[src/rtl/sifive_insight_tl_echo_tracker_if.sv]
// Monitor-tap bundle for the echo tracker: A/D beat taps in, trace record out.
interface sifive_insight_tl_echo_tracker_if #(
  parameter int unsigned SOURCE_W = 4,
  parameter int unsigned ECHO_W   = 8
);
  logic                a_fire;
  logic                a_first;
  logic [SOURCE_W-1:0] a_source;
  logic [ECHO_W-1:0]   a_echo;
  logic                d_fire;
  logic                d_last;
  logic [SOURCE_W-1:0] d_source;
  logic                t_valid;
  logic [SOURCE_W-1:0] t_source;
  logic [ECHO_W-1:0]   t_echo;
  logic                t_orphan;

  modport master (
    output a_fire, a_first, a_source, a_echo, d_fire, d_last, d_source,
    input  t_valid, t_source, t_echo, t_orphan
  );

  modport slave (
    input  a_fire, a_first, a_source, a_echo, d_fire, d_last, d_source,
    output t_valid, t_source, t_echo, t_orphan
  );
endinterface

[src/rtl/sifive_insight_tl_echo_tracker.sv]
// Passive TileLink echo tracker: remembers the A-channel echo per source and
// replays it as a one-cycle-latency trace record on each matching D beat.
module sifive_insight_tl_echo_tracker #(
  parameter int unsigned SOURCE_W = 4,
  parameter int unsigned ECHO_W   = 8,
  parameter bit          DUP_OVWR = 1'b0
) (
  input  logic                            clock,
  input  logic                            reset_n,
  sifive_insight_tl_echo_tracker_if.slave bus,
  input  logic                            err_clr,
  output logic [SOURCE_W:0]               outstanding,
  output logic                            err_dup,
  output logic                            err_orphan
);
  localparam int unsigned DEPTH = 2 ** SOURCE_W;
  localparam int unsigned CNT_W = SOURCE_W + 1;

  logic [DEPTH-1:0]    valid_q, valid_d;
  logic [ECHO_W-1:0]   echo_q [DEPTH];
  logic [CNT_W-1:0]    outstanding_q, outstanding_d;
  logic                t_valid_q, t_valid_d;
  logic [SOURCE_W-1:0] t_source_q, t_source_d;
  logic [ECHO_W-1:0]   t_echo_q, t_echo_d;
  logic                t_orphan_q, t_orphan_d;
  logic                err_dup_q, err_dup_d;
  logic                err_orphan_q, err_orphan_d;

  logic alloc, a_hit, d_hit, free, same_src, a_busy, dup, new_alloc, echo_we, orphan;

  // All decisions use the pre-update table; a same-cycle free makes the A a fresh alloc.
  always_comb begin
    alloc     = bus.a_fire & bus.a_first;
    a_hit     = valid_q[bus.a_source];
    d_hit     = valid_q[bus.d_source];
    free      = bus.d_fire & bus.d_last & d_hit;
    same_src  = (bus.a_source == bus.d_source);
    a_busy    = a_hit & ~(free & same_src);
    dup       = alloc & a_busy;
    new_alloc = alloc & ~a_busy;
    echo_we   = new_alloc | (dup & DUP_OVWR);
    orphan    = bus.d_fire & ~d_hit;
  end

  always_comb begin
    valid_d       = valid_q;
    outstanding_d = outstanding_q;
    t_valid_d     = bus.d_fire;
    t_source_d    = t_source_q;
    t_echo_d      = t_echo_q;
    t_orphan_d    = t_orphan_q;
    err_dup_d     = err_dup_q;
    err_orphan_d  = err_orphan_q;

    if (free)      valid_d[bus.d_source] = 1'b0;
    if (new_alloc) valid_d[bus.a_source] = 1'b1;

    if (new_alloc && !free)      outstanding_d = outstanding_q + CNT_W'(1);
    else if (free && !new_alloc) outstanding_d = outstanding_q - CNT_W'(1);

    if (bus.d_fire) begin
      t_source_d = bus.d_source;
      t_echo_d   = d_hit ? echo_q[bus.d_source] : '0;
      t_orphan_d = ~d_hit;
    end

    if (err_clr) begin
      err_dup_d    = 1'b0;
      err_orphan_d = 1'b0;
    end
    if (dup)    err_dup_d    = 1'b1;
    if (orphan) err_orphan_d = 1'b1;
  end

  always_ff @(posedge clock or negedge reset_n) begin
    if (!reset_n) begin
      valid_q       <= '0;
      outstanding_q <= '0;
      t_valid_q     <= 1'b0;
      t_source_q    <= '0;
      t_echo_q      <= '0;
      t_orphan_q    <= 1'b0;
      err_dup_q     <= 1'b0;
      err_orphan_q  <= 1'b0;
    end else begin
      valid_q       <= valid_d;
      outstanding_q <= outstanding_d;
      t_valid_q     <= t_valid_d;
      t_source_q    <= t_source_d;
      t_echo_q      <= t_echo_d;
      t_orphan_q    <= t_orphan_d;
      err_dup_q     <= err_dup_d;
      err_orphan_q  <= err_orphan_d;
    end
  end

  // Echo storage is qualified by valid, so it needs no reset.
  always_ff @(posedge clock) begin
    if (echo_we) echo_q[bus.a_source] <= bus.a_echo;
  end

  assign bus.t_valid  = t_valid_q;
  assign bus.t_source = t_source_q;
  assign bus.t_echo   = t_echo_q;
  assign bus.t_orphan = t_orphan_q;
  assign outstanding  = outstanding_q;
  assign err_dup      = err_dup_q;
  assign err_orphan   = err_orphan_q;
endmodule

[src/flat_wrapper.sv]
// flat-port wrapper written by rule: the top's interface ports become plain ports
module sifive_insight_tl_echo_tracker_flat 
#(
  parameter int unsigned SOURCE_W = 4,
  parameter int unsigned ECHO_W   = 8,
  parameter bit          DUP_OVWR = 1'b0
)
  (clock, reset_n, err_clr, outstanding, err_dup, err_orphan, bus_a_fire, bus_a_first, bus_a_source, bus_a_echo, bus_d_fire, bus_d_last, bus_d_source, bus_t_valid, bus_t_source, bus_t_echo, bus_t_orphan);
  sifive_insight_tl_echo_tracker_if #(.SOURCE_W(SOURCE_W), .ECHO_W(ECHO_W)) bus_i ();
  input  logic clock;
  input  logic reset_n;
  input  logic err_clr;
  output logic [SOURCE_W:0] outstanding;
  output logic err_dup;
  output logic err_orphan;
  input wire logic [$bits(bus_i.a_fire)-1:0] bus_a_fire;
  input wire logic [$bits(bus_i.a_first)-1:0] bus_a_first;
  input wire logic [$bits(bus_i.a_source)-1:0] bus_a_source;
  input wire logic [$bits(bus_i.a_echo)-1:0] bus_a_echo;
  input wire logic [$bits(bus_i.d_fire)-1:0] bus_d_fire;
  input wire logic [$bits(bus_i.d_last)-1:0] bus_d_last;
  input wire logic [$bits(bus_i.d_source)-1:0] bus_d_source;
  output wire logic [$bits(bus_i.t_valid)-1:0] bus_t_valid;
  output wire logic [$bits(bus_i.t_source)-1:0] bus_t_source;
  output wire logic [$bits(bus_i.t_echo)-1:0] bus_t_echo;
  output wire logic [$bits(bus_i.t_orphan)-1:0] bus_t_orphan;
  assign bus_i.a_fire = bus_a_fire;
  assign bus_i.a_first = bus_a_first;
  assign bus_i.a_source = bus_a_source;
  assign bus_i.a_echo = bus_a_echo;
  assign bus_i.d_fire = bus_d_fire;
  assign bus_i.d_last = bus_d_last;
  assign bus_i.d_source = bus_d_source;
  assign bus_t_valid = bus_i.t_valid;
  assign bus_t_source = bus_i.t_source;
  assign bus_t_echo = bus_i.t_echo;
  assign bus_t_orphan = bus_i.t_orphan;
  sifive_insight_tl_echo_tracker #(.SOURCE_W(SOURCE_W), .ECHO_W(ECHO_W), .DUP_OVWR(DUP_OVWR)) u_core (.clock(clock), .reset_n(reset_n), .bus(bus_i), .err_clr(err_clr), .outstanding(outstanding), .err_dup(err_dup), .err_orphan(err_orphan));
endmodule
[config.mk]
export PLATFORM = ihp-sg13g2
export DESIGN_NAME = sifive_insight_tl_echo_tracker_flat
export DESIGN_NICKNAME = d
export VERILOG_FILES = /design/src/rtl/sifive_insight_tl_echo_tracker_if.sv /design/src/rtl/sifive_insight_tl_echo_tracker.sv /design/src/flat_wrapper.sv
export SDC_FILE = /design/constraint.sdc
export NUM_CORES = 1
export LEC_CHECK = 0
export ABC_AREA = 1
export BUFFER_PORTS_ARGS = -buffer_cell sg13g2_buf_2
export CORE_MARGIN = 24
export CORE_UTILIZATION = 55
export DETAILED_ROUTE_END_ITERATION = 10
export PLACE_DENSITY = 0.76
export SLEW_MARGIN = 20
export SYNTH_ARGS = -nofsm -noshare
export SYNTH_HDL_FRONTEND = slang
export SYNTH_SLANG_ARGS = --single-unit
[constraint.sdc]
create_clock -name clock -period 2.5 [get_ports clock]
set_input_delay 0.25 -clock clock [delete_from_list [all_inputs] [get_ports clock]]
set_output_delay 0.25 -clock clock [all_outputs]
set_load 0.03 [all_outputs]
==> results.json <==
{
  "drc": 0,
  "syn-cell-area_mm2": 0.0142,
  "hold_path.class": "input port to flop",
  "wirelength_um": 26800,
  "hold_buffers": 0,
  "yosysTopAreaCellShare": 0.570,
  "r2r_cells": 14,
  "relSlewSlack": 0.817,
  "worstSetupPathType": "input port to flop",
  "grt-ovfl-total": 0,
  "final_common_cell": "dfrbpq_1",
  "clk_pin_slew_ns": 0.03,
  "min_period_ns": 1.85,
  "fin_nets": 1093,
  "start_kind": "input port",
  "fp.dieH_um": 209,
  "taps": 0,
  "mostFrequentLayoutCells": "dfrbpq_1, o21ai_1, nand2_1, tiehi, buf_1",
  "start_util": 0.571,
  "die_x_um": 209,
  "die_area_mm2": 0.0435,
  "drv_fanout": 1,
  "worstPathArrival_ns": 2.09,
  "h-tree-depth": 5,
  "via_per_inst": 6.01,
  "dp_hpwl_um": 20100,
  "crit_fanout": 8,
  "status": "complete, but fails checks",
  "crit_cells": 17,
  "violations": "fanout limit",
  "power_leakage_nw": 603,
  "vias": 6451,
  "grt_usage": 0.0836,
  "synth_top_area_cell": "dfrbpq_1",
  "fin_crit_sh": 0.740,
  "peakVddDrop_mv": 5.61,
  "worst_path_max_delay_cell": "nand3_1",
  "ant_nets": 0,
  "worst_pin_slew_ns": 0.458,
  "grt_pass1_vias": 6507,
  "slew_viol_final": 0,
  "hold_slack_ns": 0.0810,
  "avgSynthCellArea_um2": 17.0,
  "cts_buffers": 49,
  "drt-metal2-wl_um": 14100,
  "grt_max_degree": 17,
  "setup_tns_ns": 0,
  "place.gp.congestion": 0.475,
  "setup_viol": 0,
  "drt_iter0_drc": 355,
  "layout-drive-gt1-share": 0.126,
  "antenna_found_initial": 0,
  "hold_violations": 0,
  "worstPathRequired_ns": 2.74,
  "drt-pass1-iter-count": 5,
  "yosys_warnings": 1,
  "root_buffer": "buf_8",
  "critPathMaxStageDelay_ns": 0.35,
  "wl_per_cell_um": 25.0,
  "critPathLaunch": "bus_d_source[0]",
  "final_core_util": 0.679,
  "reg2reg_slack_ns": 0.69,
  "skew_ns": 0.00727,
  "antenna_cells": 0,
  "maxCapViolCount": 0,
  "ys_seq_area_frac": 0.570,
  "cts.sinks": 165,
  "metal3_wirelength_um": 11700,
  "core_mm2": 0.0248,
  "top_layer_used": "Metal4",
  "portBuffers": 43,
  "synthTopCellsByArea": "dfrbpq_1, o21ai_1, nand2_1, a22oi_1, a21oi_1",
  "syn_inst": 832,
  "crit_family": "simple AND/OR/NAND/NOR gates",
  "clk_latency_ns": 0.37,
  "io_pins": 44,
  "synth_cell_types": 31,
  "ys_seq_elements": 165,
  "path_cells": "buf_2 -> buf_1 -> nor2_2 -> nand2_2 -> nand2_1 -> nor2_2 -> nor2_2 -> nor2_2 -> nand2_2 -> nand3_1 -> nand2_2 -> nand2_2 -> inv_4 -> buf_1 -> nand3_1 -> buf_2 -> o21ai_1",
  "cts_resized": 0,
  "clock.fmax_mhz": 540,
  "rsz0062_at_grt": "no",
  "areaGrowthSynthToFinish_pct": 18.9,
  "dr_wl_metal4_um": 959,
  "cp-end-kind": "flop",
  "grt_pass1_wl_um": 42300,
  "rr_endpoint": "u_core.echo_q[13][3]$_DFFE_PP_",
  "rr_startpoint": "u_core.valid_q[7]$_DFF_PN0_",
  "post-cts-setup-buffers": 0,
  "power.density_mw_per_mm2": 463,
  "cp-endpoint": "u_core.echo_q[13][3]$_DFFE_PP_",
  "cts.path.max_buffers": 3,
  "fp-row-count": 41,
  "crit_buf_inv": 5,
  "cts_tree": "done"
}
==> flip-flops by register name, summed over array words and instances (netlist names) <==
register	cells
u_core.bus.t_echo	8
u_core.err_orphan	1
u_core.valid_q	16
u_core.bus.t_valid	1
u_core.err_dup	1
u_core.bus.t_orphan	1
u_core.echo_q	128
u_core.bus.t_source	4
u_core.outstanding	5
==> worst min-delay path by stage <==
stage	from	slack, ns	cells after the start	end
floorplan	u_core.echo_q[10][0]$_DFFE_PP_	0.27	2	u_core.echo_q[10][0]$_DFFE_PP_
CTS	bus_a_echo[1]	0.06	3	u_core.echo_q[3][1]$_DFFE_PP_
detailed placement	u_core.echo_q[12][3]$_DFFE_PP_	0.28	2	u_core.echo_q[12][3]$_DFFE_PP_
finish	err_clr	0.08	3	u_core.err_dup$_DFFE_PN0P_
global route	bus_a_fire	0.05	3	u_core.err_dup$_DFFE_PN0P_
global placement	u_core.echo_q[15][1]$_DFFE_PP_	0.28	2	u_core.echo_q[15][1]$_DFFE_PP_
==> cell usage after synthesis <==
cell        n
a21o_1      8
a21oi_1    43
a21oi_2     1
a22oi_1    72
buf_1      27
buf_16      1
buf_2      16
buf_4      21
buf_8       5
dfrbpq_1  165
inv_1      45
inv_2       1
inv_4       1
inv_8       1
mux2_1      1
nand2_1   148
nand2_2    18
nand2b_1    5
nand3_1    28
nand3b_1    1
nand4_1     1
nor2_1      9
nor2_2     13
nor2b_1    12
nor2b_2     3
nor3_1     16
nor4_1      9
o21ai_1   151
tiehi       1
xnor2_1     2
xor2_1      7
==> cells by family after synthesis <==
group | share of synthesized area
compound gates | 0.187
xor+xnor | 0.00921
buf+inv | 0.0769
flops | 0.570
mux | 0.00128
other cells | 0.000512
simple gates | 0.154
==> routing by layer <==
metal | global-route usage | vias to the layer above
Metal1 | - | 3337
Metal2 | 0.210 | 2968
Metal3 | 0.132 | 146
Metal4 | 0.000205 | 0
Metal5 | 0 | -
==> per-stage QoR <==
| stage | cell area [µm²] | setup WS (ns) | power, mW | instances |
|---|---|---|---|---|
| floorplan | 15100 | 0.920 | 4.83 | 959 |
| global placement | 15300 | 0.359 | 5.03 | 1019 |
| detailed placement | 15300 | 0.329 | 5.06 | 1019 |
| CTS | 16900 | 0.693 | 7.82 | 1073 |
| global route | 16900 | 0.502 | 8.05 | 1073 |
| finish | 16900 | 0.649 | 7.81 | 1073 |
==> worst reg2reg max path: stages (launching register included) <==
cell and delay, ns:
dfrbpq_1 0.22, nand3_1 0.11, nand2_1 0.07, nor2_2 0.04, nor2_2 0.05, nor2_2 0.05
nand2_2 0.04, nand3_1 0.09, nand2_2 0.07, nand2_2 0.09, inv_4 0.05, buf_1 0.16
nand3_1 0.35, buf_2 0.21, o21ai_1 0.09
==> cell type report <==
class	count	area (µm²)
sequential	165	8080
fill	1200	7980
multi-input combinational	548	5000
clock buffer	49	1500
timing repair buffer	130	1040
tie	128	929
inverter	48	281
clock inverter	5	27.2
==> report_power, final <==
group	switching [mW]	internal, mW	total, mW
Sequential	0.177	4.15	4.33
Clock	0.864	1.90	2.77
Combinational	0.434	0.286	0.720
(Power assumes the default switching activity.)
